--- config.mk ---
export PLATFORM = ihp-sg13g2
export DESIGN_NAME = dm_port_ctrl
export DESIGN_NICKNAME = d
export VERILOG_FILES = /design/src/rtl/dm_pkg.sv /design/src/rtl/dm_age_arb.sv /design/src/rtl/dm_port_ctrl.sv
export SDC_FILE = /design/constraint.sdc
export NUM_CORES = 1
export LEC_CHECK = 0
export ABC_AREA = 0
export BUFFER_PORTS_ARGS = -buffer_cell sg13g2_buf_4
export CORE_AREA = 24 24 112 136
export CTS_BUF_LIST = sg13g2_buf_4 sg13g2_buf_8
export DETAILED_ROUTE_END_ITERATION = 10
export DIE_AREA = 0 0 136 160
export PLACE_DENSITY = 0.83
export SYNTH_ARGS = -nofsm -noshare
export SYNTH_HDL_FRONTEND = slang
export SYNTH_SLANG_ARGS = --single-unit
export TNS_END_PERCENT = 10
--- constraint.sdc ---
create_clock -name clk -period 2.02 [get_ports clk]
set_input_delay 0.101 -clock clk [delete_from_list [all_inputs] [get_ports clk]]
set_output_delay 0.101 -clock clk [all_outputs]
set_load 0.03 [all_outputs]
--- src/rtl/dm_pkg.sv ---
// Shared types and helpers for the data-memory port controller.
// The one-hot grant bit positions are shared by the arbiter and the top.
package dm_pkg;

    typedef enum logic {
        IDLE,
        RD_WAIT
    } state_t;

    typedef enum logic [1:0] {
        OWN_NONE,
        OWN_LSU,
        OWN_DMA
    } owner_t;

    typedef enum logic [1:0] {
        GNT_NONE,
        GNT_ST,
        GNT_LD,
        GNT_DMA
    } grant_t;

    localparam int GI_ST  = 0;
    localparam int GI_LD  = 1;
    localparam int GI_DMA = 2;

    // Expand active-low byte strobes into active-low SRAM bit enables.
    function automatic logic [31:0] strb_to_bweb(input logic [3:0] strb);
        logic [31:0] bweb;
        for (int n = 0; n < 4; n++) begin
            bweb[8*n +: 8] = {8{strb[n]}};
        end
        return bweb;
    endfunction

endpackage

--- src/rtl/dm_age_arb.sv ---
// Fixed-priority arbiter (store > load > DMA) for the data-memory port.
// A DMA request that keeps losing is forced through once it has waited MAX_STARVE cycles.
module dm_age_arb
    import dm_pkg::*;
#(
    parameter int MAX_STARVE = 4
) (
    input  logic       clk,
    input  logic       rst,
    input  logic       store_valid,
    input  logic       load_valid,
    input  logic       dma_valid,
    input  logic       port_free,
    output logic [2:0] grant
);

    localparam int CW = $clog2(MAX_STARVE + 1);
    localparam logic [CW-1:0] CNT_MAX = CW'(MAX_STARVE);

    logic [CW-1:0] starve_cnt;
    logic          force_dma;

    assign force_dma = dma_valid && (starve_cnt == CNT_MAX);

    always_comb begin
        grant = '0;
        if (port_free && !rst) begin
            if (force_dma) begin
                grant[GI_DMA] = 1'b1;
            end else if (store_valid) begin
                grant[GI_ST] = 1'b1;
            end else if (load_valid) begin
                grant[GI_LD] = 1'b1;
            end else if (dma_valid) begin
                grant[GI_DMA] = 1'b1;
            end
        end
    end

    // Counts cycles a DMA request sits un-granted; any gap in the request restarts it.
    always_ff @(posedge clk) begin
        if (rst) begin
            starve_cnt <= '0;
        end else if (!dma_valid || grant[GI_DMA]) begin
            starve_cnt <= '0;
        end else if (starve_cnt != CNT_MAX) begin
            starve_cnt <= starve_cnt + 1'b1;
        end
    end

endmodule

--- src/rtl/dm_port_ctrl.sv ---
// Single-port data-memory SRAM controller: arbitrates LSU store/load and DMA,
// drives SRAM strobes, and returns fixed-latency read data to the requester that issued it.
module dm_port_ctrl
    import dm_pkg::*;
#(
    parameter int DM_AW      = 14,
    parameter int RD_LAT     = 1,
    parameter int MAX_STARVE = 4
) (
    input  logic             clk,
    input  logic             rst,
    input  logic [31:0]      ld_st_req_addr,
    input  logic             store_req_valid,
    output logic             store_req_ready,
    input  logic [3:0]       store_strb,
    input  logic [31:0]      store_data,
    output logic             store_data_valid,
    input  logic             load_req_valid,
    output logic             load_req_ready,
    output logic             load_data_valid,
    output logic [31:0]      load_data,
    input  logic             dma_req_valid,
    output logic             dma_req_ready,
    input  logic             dma_req_we,
    input  logic [31:0]      dma_req_addr,
    input  logic [31:0]      dma_req_wdata,
    output logic             dma_rdata_valid,
    output logic [31:0]      dma_rdata,
    output logic             dm_ceb,
    output logic             dm_web,
    output logic [31:0]      dm_bweb,
    output logic [DM_AW-1:0] dm_a,
    output logic [31:0]      dm_di,
    input  logic [31:0]      dm_do
);

    localparam int LW = $clog2(RD_LAT + 1);
    localparam logic [LW-1:0] LAT_ONE = LW'(1);

    state_t      state;
    state_t      state_nxt;
    owner_t      rd_owner;
    logic [LW-1:0] lat_cnt;
    logic        st_done;
    logic [2:0]  grant_oh;
    grant_t      gnt;
    logic        gnt_rd;
    logic        rd_ret;
    logic        port_free;
    logic        unused_addr;

    // Only the word-address field of each byte address reaches the SRAM.
    assign unused_addr = ^{ld_st_req_addr, dma_req_addr};

    // The final latency cycle frees the port so a new access can overlap the return.
    assign rd_ret    = (state == RD_WAIT) && (lat_cnt == LAT_ONE);
    assign port_free = (state == IDLE) || rd_ret;

    dm_age_arb #(
        .MAX_STARVE (MAX_STARVE)
    ) u_arb (
        .clk         (clk),
        .rst         (rst),
        .store_valid (store_req_valid),
        .load_valid  (load_req_valid),
        .dma_valid   (dma_req_valid),
        .port_free   (port_free),
        .grant       (grant_oh)
    );

    always_comb begin
        gnt = GNT_NONE;
        if (grant_oh[GI_ST]) begin
            gnt = GNT_ST;
        end else if (grant_oh[GI_LD]) begin
            gnt = GNT_LD;
        end else if (grant_oh[GI_DMA]) begin
            gnt = GNT_DMA;
        end
    end

    assign gnt_rd = (gnt == GNT_LD) || ((gnt == GNT_DMA) && !dma_req_we);

    always_ff @(posedge clk) begin
        if (rst) begin
            state <= IDLE;
        end else begin
            state <= state_nxt;
        end
    end

    always_comb begin
        state_nxt = state;
        case (state)
            IDLE:    if (gnt_rd) state_nxt = RD_WAIT;
            RD_WAIT: if (rd_ret) state_nxt = gnt_rd ? RD_WAIT : IDLE;
            default: state_nxt = IDLE;
        endcase
    end

    always_ff @(posedge clk) begin
        if (rst) begin
            lat_cnt  <= '0;
            rd_owner <= OWN_NONE;
            st_done  <= 1'b0;
        end else begin
            st_done <= (gnt == GNT_ST);
            if (gnt_rd) begin
                lat_cnt  <= LW'(RD_LAT);
                rd_owner <= (gnt == GNT_LD) ? OWN_LSU : OWN_DMA;
            end else if (lat_cnt != '0) begin
                lat_cnt <= lat_cnt - 1'b1;
                if (lat_cnt == LAT_ONE) rd_owner <= OWN_NONE;
            end
        end
    end

    always_comb begin
        store_req_ready  = (gnt == GNT_ST);
        load_req_ready   = (gnt == GNT_LD);
        dma_req_ready    = (gnt == GNT_DMA);
        store_data_valid = st_done && !rst;
        load_data_valid  = rd_ret && (rd_owner == OWN_LSU) && !rst;
        dma_rdata_valid  = rd_ret && (rd_owner == OWN_DMA) && !rst;
        load_data        = load_data_valid ? dm_do : '0;
        dma_rdata        = dma_rdata_valid ? dm_do : '0;
        dm_ceb           = 1'b1;
        dm_web           = 1'b1;
        dm_bweb          = '1;
        dm_a             = '0;
        dm_di            = '0;
        case (gnt)
            GNT_ST: begin
                dm_ceb  = 1'b0;
                dm_web  = 1'b0;
                dm_bweb = strb_to_bweb(store_strb);
                dm_a    = ld_st_req_addr[DM_AW+1:2];
                dm_di   = store_data;
            end
            GNT_LD: begin
                dm_ceb = 1'b0;
                dm_a   = ld_st_req_addr[DM_AW+1:2];
            end
            GNT_DMA: begin
                dm_ceb = 1'b0;
                dm_a   = dma_req_addr[DM_AW+1:2];
                if (dma_req_we) begin
                    dm_web  = 1'b0;
                    dm_bweb = '0;
                    dm_di   = dma_req_wdata;
                end
            end
            default: ;
        endcase
    end

endmodule

==> results of run 1 <==
-- worst max path at each step --
stage / from / end / slack, ns
after floorplan: u_arb.starve_cnt[0]$_SDFFE_PP0P_ / dm_bweb[10] / 0.69
after global placement: u_arb.starve_cnt[0]$_SDFFE_PP0P_ / dm_di[11] / 0.62
after CTS: u_arb.starve_cnt[0]$_SDFFE_PP0P_ / dm_di[26] / 0.41
final: u_arb.starve_cnt[0]$_SDFFE_PP0P_ / dm_di[26] / 0.40
after global routing: u_arb.starve_cnt[0]$_SDFFE_PP0P_ / dm_di[6] / 0.26
after detailed placement: u_arb.starve_cnt[0]$_SDFFE_PP0P_ / dm_di[26] / 0.60
-- logic make-up after synthesis --
| logic type | after synthesis |
|---|---|
| AND/OR/NAND/NOR | 147 |
| buffers and inverters | 109 |
| AO/OA/AOI/OAI | 57 |
| flip-flops | 8 |
| XOR/XNOR | 2 |
| other | 1 |
-- routing by layer --
layer / vias to the layer above / global-route usage, % / part of all wire (%)
Metal3: 30 / 20.1 / 54
Metal1: 1532 / - / -
Metal2: 1221 / 22.8 / 45
Metal5: - / 0 / 0
Metal4: 0 / 0 / 0.91
-- power groups by stage --
| stage | Sequential [uW] | Combinational, uW | Clock [uW] |
|---|---|---|---|
| finish | 230 | 458 | 90.3 |
| global route | 230 | 488 | 100 |
| CTS | 230 | 459 | 92.6 |
| detailed placement | 232 | 458 | 0 |
| global placement | 231 | 449 | 0 |
| floorplan | 230 | 204 | 0 |
-- registers in the layout, indices dropped and copies added (netlist names) --
| signal | flops |
|---|---|
| u_arb.starve_cnt | 3 |
| rd_owner | 2 |
| st_done | 1 |
| state | 1 |
| lat_cnt | 1 |
-- cell type report --
class	instances	share of cell area [%]
repair buffers	312	61.3
multi-input cells	206	27.3
flip-flops and latches	8	5.57
inverters	56	4.36
tie cells	8	0.825
clock buffers	3	0.619
-- synthesized netlist by cell type, drive strengths merged --
library cell and count:
and2 68, inv 56, buf 53, nand3 47
o21ai 47, dfrbpq 8, nor3 7, nor2 5
a21oi 4, a22oi 4, nand2b 4, nor2b 4
nand2 3, nand3b 3, or2 3, xnor2 2
a21o 1, a221oi 1, nor4 1, or3 1
or4 1, tiehi 1
-- through the flow --
stage | instance area (um^2) | setup slack, ns | hold WS, ns | utilization, % | power, uW
2_1_floorplan | 3300 | 0.690 | 0.154 | - | 434
4_1_cts | 7040 | 0.414 | 0.0898 | 75.7 | 781
6_report | 7040 | 0.398 | 0.0946 | 75.7 | 778
5_1_grt | 7040 | 0.262 | 0.0947 | 75.7 | 818
3_5_place_dp | 7000 | 0.600 | 0.267 | 75.3 | 690
3_3_place_gp | 7000 | 0.622 | 0.265 | 75.3 | 681
==> out/qor.csv, run 1 <==
metric,value,unit
setup_viol,0,
tightest_slew,0.365,ns
numCtsBuffers,3,
clock_skew,0.00234,ns
htreeDepth,1,
route.detailed.drc,0,
synth_compound_area_share,16.4,%
routed_via_density,4.69,
p_sw_share,33.3,%
holdCritPathClass,input pin to flip-flop,
synthSimpleGateAreaFrac,41.8,%
cp.arrival,1.52,ns
grt_overflow,0,
fp.dieH,160,um
r2r_cells,5,
synth_top_area_share,19.0,%
die-area,21800,um^2
vdd_ir_drop_max,1130,uV
nWellTaps,0,
cp_slowest_stage_delay,0.27,ns
cts.sinks,8,
multi_input_area,1920,um^2
grt_max_degree,9,
start_util,34.9,%
antenna_found_initial,0,
cts_tree,built,
grtUsageTotal,10.7,%
end_kind,primary output,
holdPathStages,2,
fin_crit_sh,80.3,%
relSlewSlack,85.5,%
rsz0062_at_grt,false,
rrSetupSlack,0.89,ns
ys_seq_elements,8,
seqCellArea,392,um^2
yosysSeqAreaShare,12.1,%
synth_comb_area_leader,simple AND/OR/NAND/NOR gates,
crit_top_cell,buf_1,
dr_wl_metal4,162,um
antenna_cells,0,
crit_path_max_fanout,8,
hold_violations,0,
drive_above_1_share,48.9,%
root_buffer,buf_4,
cap_violations,0,
hold_start,rst,
internal_power,518,uW
cp.required,1.92,ns
power_switching,259,uW
post-cts-setup-buffer-count,0,
drv_fanout,0,
routed_wl,17900,um
dieWidth,136,um
ys.warnings.count,1,
worstPathCellList,nor2_2 -> a221oi_1 -> buf_1 -> buf_1 -> nand3_1 -> o21ai_1 -> buf_4,
syn_area,3250,um^2
nFillCells,471,
area_growth,117,%
antenna_left,0,
seqPwrFrac,29.5,%
run_status,finished clean,
post-route-min-period,1.62,ns
path_class,flip-flop to primary output,
fin_nets,765,
holdPathEnd,state$_SDFF_PP0_,
cp.depth,7,
final_common_cell,buf_4,
synth_cell_types,28,
syn_area_per_cell,10.0,um^2
vias,2783,
p_leak,0.221,uW
routabilityCongestion,0.649,
max_freq,617,MHz
clock_path_buffers,2,
drt_iter0_markers,118,
reg2reg_from,u_arb.starve_cnt[0]$_SDFFE_PP0P_,
metal3_length,9710,um
core_area,9300,um^2
postCtsHoldBufs,0,
clk_pin_slew,0.04,ns
p_comb_share,58.9,%
drt_pass1_iterations,4,
mostFrequentLayoutCells,"buf_4, and2_1, inv_1",
cp-start-kind,flip-flop,
r2r-end,rd_owner[0]$_SDFFE_PP0P_,
routedLengthmetal2,7990,um
dp_hpwl,16600,um
synth_area_leaders,"and2_1, nand3_1, o21ai_1",
grt_pass1_wl,24500,um
ioPinCount,320,
port_buffers,283,
yosysTopAreaCell,and2_1,
yosys.area_share.xor_xnor,0.894,%
insertion_delay,0.16,ns
synth_mux_area_share,0,%
p_per_area,110,nW/um^2
syn_inst,324,
final_cells,593,
slowest_stage,a221oi_1,
cp_top_family,buffers and inverters,
power_frac_clock,11.6,%
dp_cells,590,
wl_per_cell,30.1,um
grt_pass1_vias,2925,
ctsResizeCount,0,
std_cell_rows,28,
drv_slew,0,
cp_num_buf_inv,3,
fin_setup_tns,0,ns
No activity file was read; power rests on OpenSTA's default activity.
==> run 2: changes to the inputs <==
--- a/config.mk
+++ b/config.mk
@@ -5,13 +5,13 @@
 export SDC_FILE = /design/constraint.sdc
 export NUM_CORES = 1
 export LEC_CHECK = 0
-export ABC_AREA = 0
+export ABC_AREA = 1
 export BUFFER_PORTS_ARGS = -buffer_cell sg13g2_buf_4
-export CORE_AREA = 24 24 112 136
+export CORE_AREA = 24 24 118 144
 export CTS_BUF_LIST = sg13g2_buf_4 sg13g2_buf_8
 export DETAILED_ROUTE_END_ITERATION = 10
-export DIE_AREA = 0 0 136 160
-export PLACE_DENSITY = 0.83
+export DIE_AREA = 0 0 142 168
+export PLACE_DENSITY = 0.73
 export SYNTH_ARGS = -nofsm -noshare
 export SYNTH_HDL_FRONTEND = slang
 export SYNTH_SLANG_ARGS = --single-unit
==> constraint.sdc (replaced) <==
create_clock -name clk -period 1.43 [get_ports clk]
set_input_delay 0.0715 -clock clk [delete_from_list [all_inputs] [get_ports clk]]
set_output_delay 0.0715 -clock clk [all_outputs]
set_load 0.03 [all_outputs]
==> run 2 against run 1 <==
- critical endpoint is now dm_di[8]
- final cell count up 8.4%
- synthesized cell count up 7.4%
- cell area up 2.6%
- combinational power up 62%
- global-route usage down 1.1 points
- first-iteration DRC count up 13%
- via count up 1.7%
- wire length down 1.6%
==> out/qor.csv, run 2 <==
metric,value,unit,change
root_buffer,buf_4,,unchanged
syn_inst,348,,was 324
worstPathCellList,nor2_2 -> nand3_1 -> nand2_2 -> nand3_1 -> buf_4 -> buf_1 -> o21ai_1 -> buf_4,,was nor2_2 -> a221oi_1 -> buf_1 -> buf_1 -> nand3_1 -> o21ai_1 -> buf_4
p_leak,0.311,uW,was 0.221 uW
insertion_delay,0.16,ns,about the same
drt_pass1_iterations,4,,unchanged
std_cell_rows,31,,was 28
antenna_left,0,,unchanged
ys_seq_elements,8,,unchanged
synth_area_leaders,"nor2_1, inv_1, o21ai_1",,"was and2_1, nand3_1, o21ai_1"
place_area,6870,um^2,was 7000 um^2
route.detailed.drc,0,,unchanged
cp_top_family,simple AND/OR/NAND/NOR gates,,was buffers and inverters
p_per_area,165,nW/um^2,was 110 nW/um^2
run_status,finished clean,,unchanged
fin_setup_tns,0,ns,unchanged
wl_per_cell,27.3,um,was 30.1 um
setup_viol,0,,unchanged
dp_hpwl,16200,um,was 16600 um
fin_crit_sh,98.1,%,
numCtsBuffers,3,,unchanged
yosysMostFrequentCell,inv_1,,was and2_1
synth_cell_types,18,,was 28
slowest_stage,dfrbpq_2,,was a221oi_1
syn_area_per_cell,8.59,um^2,was 10.0 um^2
ioPinCount,320,,unchanged
cp_num_buf_inv,3,,unchanged
seqCellArea,397,um^2,was 392 um^2
routed_wl,17600,um,was 17900 um
yosysSeqAreaShare,13.1,%,was 12.1%
fin_nets,815,,was 765
antenna_cells,0,,unchanged
drive_above_1_share,49.1,%,was 48.9%
synth_ff_type,dfrbpq_1,,unchanged
path_class,flip-flop to primary output,,unchanged
nFillCells,611,,was 471
start_util,27.2,%,was 34.9%
final_common_cell,buf_4,,unchanged
grt_pass1_vias,2785,,was 2925
antenna_found_initial,0,,unchanged
die-area,23900,um^2,was 21800 um^2
htreeDepth,1,,unchanged
max_freq,713,MHz,
relSlewSlack,93.4,%,was 85.5%
clk_pin_slew,0.03,ns,was 0.04 ns
ys.warnings.count,1,,unchanged
regMostFlops,u_arb.starve_cnt,,unchanged
clock_path_buffers,2,,unchanged
postCtsHoldBufs,0,,unchanged
crit_path_max_fanout,6,,was 8
syn_area,2990,um^2,was 3250 um^2
grt_pass1_wl,23900,um,was 24500 um
routed_via_density,4.40,,was 4.69
hold_violations,0,,unchanged
grtUsageTotal,9.60,%,was 10.7%
fp.dieH,168,um,was 160 um
mostFrequentLayoutCells,"buf_4, inv_1, nor2_1",,"was buf_4, and2_1, inv_1"
cp_slowest_stage_delay,0.19,ns,was 0.27 ns
multi_input_area,1620,um^2,was 1920 um^2
core_area,11000,um^2,was 9300 um^2
cts.sinks,8,,unchanged
nWellTaps,0,,unchanged
ys_top_cells_by_count,"inv_1, nor2_1, nand2_1",,"was and2_1, inv_1, nand3_1, o21ai_1, buf_1"
drv_fanout,0,,unchanged
tightest_slew,0.166,ns,was 0.365 ns
drt_iter0_markers,133,,was 118
vdd_ir_drop_max,2890,uV,was 1130 uV
cp-start-kind,flip-flop,,unchanged
vias,2830,,was 2783
end_kind,primary output,,unchanged
routabilityCongestion,0.650,,was 0.649
clock_skew,0.00153,ns,was 0.00234 ns
largest_reg_flops,3,,unchanged
dieWidth,142,um,was 136 um
top_regs,"u_arb.starve_cnt (3), rd_owner (2)",,unchanged
cp.arrival,1.33,ns,was 1.52 ns
grt_overflow,0,,unchanged
cap_violations,0,,unchanged
cp.required,1.36,ns,was 1.92 ns
final_area,7220,um^2,was 7040 um^2
port_buffers,283,,unchanged
grt_max_degree,9,,unchanged
yosysTopAreaCell,nor2_1,,was and2_1
post-route-min-period,1.40,ns,
holdCritPathClass,input pin to flip-flop,,unchanged
drv_slew,0,,unchanged
synth_top_area_share,17.2,%,was 19.0%
rsz0062_at_grt,true,,was false
area_growth,142,%,was 117%
cts_tree,built,,unchanged
run 2: changes by cell type in the layout (fill, tap and decap cells not counted), moves of 4 or more:
cell and change:
nor2_1 +67, buf_4 +10, buf_8 +4, a22oi_1 -4, nor3_1 -5, and2_1 -68, nand2_2 +6, inv_1 +38
o21ai_1 +4, nand3_1 -38, nand2_1 +49, buf_2 +4
run 2: report_power, final:
part,switching [uW],internal (uW)
Sequential,4.88,319
Combinational,349,391
Clock,48.3,76.6
Total,403,787
run 2: layout make-up:
class | instances | share of cell area [%]
clock buffers | 3 | 0.603
inverters | 95 | 7.21
multi-input cells | 200 | 22.4
flip-flops and latches | 8 | 5.50
tie cells | 8 | 0.804
repair buffers | 329 | 63.5
run 2: cells by family after synthesis:
| kind of cell | count (synthesis) | synth area share, % |
|---|---|---|
| AND/OR/NAND/NOR | 146 | 37.2 |
| AO/OA/AOI/OAI | 53 | 16.1 |
| buffers and inverters | 139 | 32.9 |
| other | 1 | 0.243 |
| flip-flops | 8 | 13.1 |
| XOR/XNOR | 1 | 0.486 |
run 2: metrics by stage:
| step | hold slack [ns] | utilization, % | std cells | worst slack (ns) | power [uW] |
|---|---|---|---|---|---|
| 2_1_floorplan | 0.188 | - | 355 | 0.177 | 641 |
| 3_3_place_gp | 0.277 | 62.7 | 620 | 0.0581 | 1020 |
| 3_5_place_dp | 0.278 | 62.7 | 620 | 0.00888 | 1030 |
| 4_1_cts | 0.105 | 63.5 | 624 | -0.0970 | 1160 |
| 5_1_grt | 0.103 | 65.9 | 643 | -0.0501 | 1250 |
| 6_report | 0.105 | 65.9 | 643 | 0.0269 | 1190 |
run 2: what timing repair did:
item | CTS | global route
pin swaps | 2 | 10
endpoints found under the setup margin | 67 | 79
setup buffers | 1 | 19
gates resized for setup | 12 | 14
run 2: metal layers:
layer	global-route usage (%)	wire [um]
Metal2	24.0	9570
Metal3	15.2	7830
Metal4	0	183
Metal5	0	0
run 2: worst paths after layout:
path	from	endpoint	slack, ns	cells after the start
worst max-delay path	u_arb.starve_cnt[1]$_SDFFE_PP0P_	dm_di[8]	0.03	8
worst min-delay path	dma_req_valid	u_arb.starve_cnt[0]$_SDFFE_PP0P_	0.10	3
worst max register to register	u_arb.starve_cnt[1]$_SDFFE_PP0P_	rd_owner[0]$_SDFFE_PP0P_	0.32	9
worst min register to register	rd_owner[1]$_SDFFE_PP0P_	rd_owner[1]$_SDFFE_PP0P_	0.33	2
run 2: worst reg2reg max path, stage by stage, from the launching register on:
cell      delay [ns]
dfrbpq_2        0.19
nor2_2          0.09
nand3_1         0.17
buf_1           0.11
nand2_1         0.06
buf_1           0.13
nand2_1         0.09
inv_1           0.04
nand3_1         0.08
nand2_1         0.04
==> run 3: changes to the inputs <==
--- a/config.mk
+++ b/config.mk
@@ -11,7 +11,8 @@
 export CTS_BUF_LIST = sg13g2_buf_4 sg13g2_buf_8
 export DETAILED_ROUTE_END_ITERATION = 10
 export DIE_AREA = 0 0 142 168
-export PLACE_DENSITY = 0.73
+export PLACE_DENSITY = 0.77
+export REMOVE_ABC_BUFFERS = 1
 export SYNTH_ARGS = -nofsm -noshare
 export SYNTH_HDL_FRONTEND = slang
 export SYNTH_SLANG_ARGS = --single-unit
==> run 3 against run 2 <==
- global-route usage is 0.53 points higher
- via count increased by 0.32%
- largest cell class unchanged
- critical endpoint is now dm_bweb[21]
- register-to-register slack got worse by 0.22 ns
- critical path type unchanged
==> out/qor.csv, run 3 (same netlist as run 2, synthesis figures left out) <==
metric,value,unit,change
run_status,finished clean,,unchanged
place_area,6950,um^2,was 6870 um^2
cts_tree,built,,unchanged
largest_reg_flops,3,,unchanged
final_area,7210,um^2,was 7220 um^2
vias,2839,,was 2830
post-route-min-period,1.38,ns,was 1.40 ns
wl_per_cell,28.3,um,was 27.3 um
p_per_area,166,nW/um^2,was 165 nW/um^2
insertion_delay,0.16,ns,about the same
std_cell_rows,31,,unchanged
vdd_ir_drop_max,4030,uV,was 2890 uV
final_common_cell,buf_4,,unchanged
worstPathCellList,inv_1 -> nand2_2 -> nand2_2 -> nand3b_1 -> buf_2 -> buf_1 -> o21ai_1 -> buf_4 -> buf_4,,was nor2_2 -> nand3_1 -> nand2_2 -> nand3_1 -> buf_4 -> buf_1 -> o21ai_1 -> buf_4
end_kind,primary output,,unchanged
p_leak,0.315,uW,was 0.311 uW
crit_path_max_fanout,8,,was 6
routed_via_density,4.39,,was 4.40
grtUsageTotal,10.1,%,was 9.60%
antenna_found_initial,0,,unchanged
postCtsHoldBufs,0,,unchanged
nWellTaps,0,,unchanged
grt_max_degree,9,,unchanged
clock_skew,0.00217,ns,was 0.00153 ns
mostFrequentLayoutCells,"buf_4, inv_1, nor2_1",,unchanged
port_buffers,283,,unchanged
cp_top_family,buffers and inverters,,was simple AND/OR/NAND/NOR gates
grt_pass1_wl,25100,um,was 23900 um
area_growth,141,%,was 142%
cp.arrival,1.31,ns,was 1.33 ns
core_area,11000,um^2,unchanged
fp.dieH,168,um,unchanged
cap_violations,0,,unchanged
ioPinCount,320,,unchanged
htreeDepth,1,,unchanged
rsz0062_at_grt,true,,unchanged
power,1190,uW,about the same
root_buffer,buf_4,,unchanged
routed_wl,18300,um,was 17600 um
regMostFlops,u_arb.starve_cnt,,unchanged
path_class,flip-flop to primary output,,unchanged
antenna_left,0,,unchanged
top_regs,"u_arb.starve_cnt (3), rd_owner (2)",,unchanged
cp.required,1.36,ns,about the same
drive_above_1_share,49.0,%,was 49.1%
grt_overflow,0,,unchanged
cp-start-kind,flip-flop,,unchanged
grt_pass1_vias,2933,,was 2785
clk_pin_slew,0.03,ns,about the same
relSlewSlack,93.5,%,was 93.4%
crit_start,lat_cnt$_SDFF_PP0_,,was u_arb.starve_cnt[1]$_SDFFE_PP0P_
drv_fanout,0,,unchanged
holdCritPathClass,input pin to flip-flop,,unchanged
final_cells,647,,was 643
die-area,23900,um^2,unchanged
nFillCells,608,,was 611
routabilityCongestion,0.686,,was 0.650
cp_num_buf_inv,5,,was 3
slowest_stage,dfrbpq_2,,unchanged
reg2reg_from,u_arb.starve_cnt[1]$_SDFFE_PP0P_,,unchanged
fin_crit_sh,96.3,%,was 98.1%
fin_nets,819,,was 815
numCtsBuffers,3,,unchanged
drt_pass1_iterations,4,,unchanged
cp_slowest_stage_delay,0.20,ns,was 0.19 ns
max_freq,726,MHz,was 713 MHz
hold_violations,0,,unchanged
antenna_cells,0,,unchanged
dp_hpwl,16900,um,was 16200 um
dieWidth,142,um,unchanged
route.detailed.drc,0,,unchanged
drt_iter0_markers,114,,was 133
cts.sinks,8,,unchanged
dp_cells,625,,was 620
drv_slew,0,,unchanged
clock_path_buffers,2,,unchanged
hold_start,dma_req_valid,,unchanged
start_util,27.2,%,unchanged
setup_viol,0,,unchanged
tightest_slew,0.164,ns,was 0.166 ns
run 3: cell count changes in the layout (fill, tap and decap cells not counted), sizes merged:
cell,before,now
buf,332,336
run 3: worst paths after layout:
check                                           to  cells after the start  slack (ns)
hold reg to reg   u_arb.starve_cnt[0]$_SDFFE_PP0P_                      2        0.33
setup / recovery                       dm_bweb[21]                      9        0.05
setup reg to reg                st_done$_SDFF_PP0_                     14        0.10
hold / removal    u_arb.starve_cnt[0]$_SDFFE_PP0P_                      3        0.11
run 3: report_power, final:
group | internal, uW | switching (uW)
logic | 388 | 358
clock network | 76.5 | 46.1
registers | 319 | 4.96
total | 784 | 409
run 3: repair_timing:
action / 4_1_cts / 5_1_grt
gates resized for setup: 8 / 16
pin swaps: 0 / 4
setup endpoints to repair: 34 / 75
setup buffers: 11 / 9
run 3: area by class of cell:
cell class / count / area, um^2 / area share [%]
clock buffers: 3 / 43.5 / 0.604
inverters: 95 / 519 / 7.20
multi-input cells: 200 / 1620 / 22.4
flip-flops and latches: 8 / 397 / 5.51
tie cells: 8 / 58.1 / 0.805
repair buffers: 333 / 4570 / 63.5
run 3: stage by stage:
step           utilization [%]  hold WS (ns)  worst slack (ns)  TNS, ns
3_3_place_gp              63.4         0.276             0.156        0
3_5_place_dp              63.4         0.279             0.120        0
2_1_floorplan                -         0.188             -1.16   -48.70
4_1_cts                   64.7         0.106           0.00432        0
5_1_grt                   65.7         0.127           -0.0443    -1.02
6_report                  65.7         0.108            0.0532        0
run 3: routing by layer:
metal   track usage, %  vias to the layer above  share of wire, %  routed length (um)
Metal1               -                     1573                 -                   -
Metal2            19.1                     1234                39                7150
Metal3            20.9                       32                60               11000
Metal4               0                        0              0.73                 133
Metal5               0                        -                 0                   0
run 3: worst register-to-register path, delay by kind of cell, from the launching register on:
family        cells  stage delay, ns
flops             1            0.19
buf+inv          11            0.65
simple gates      3            0.36
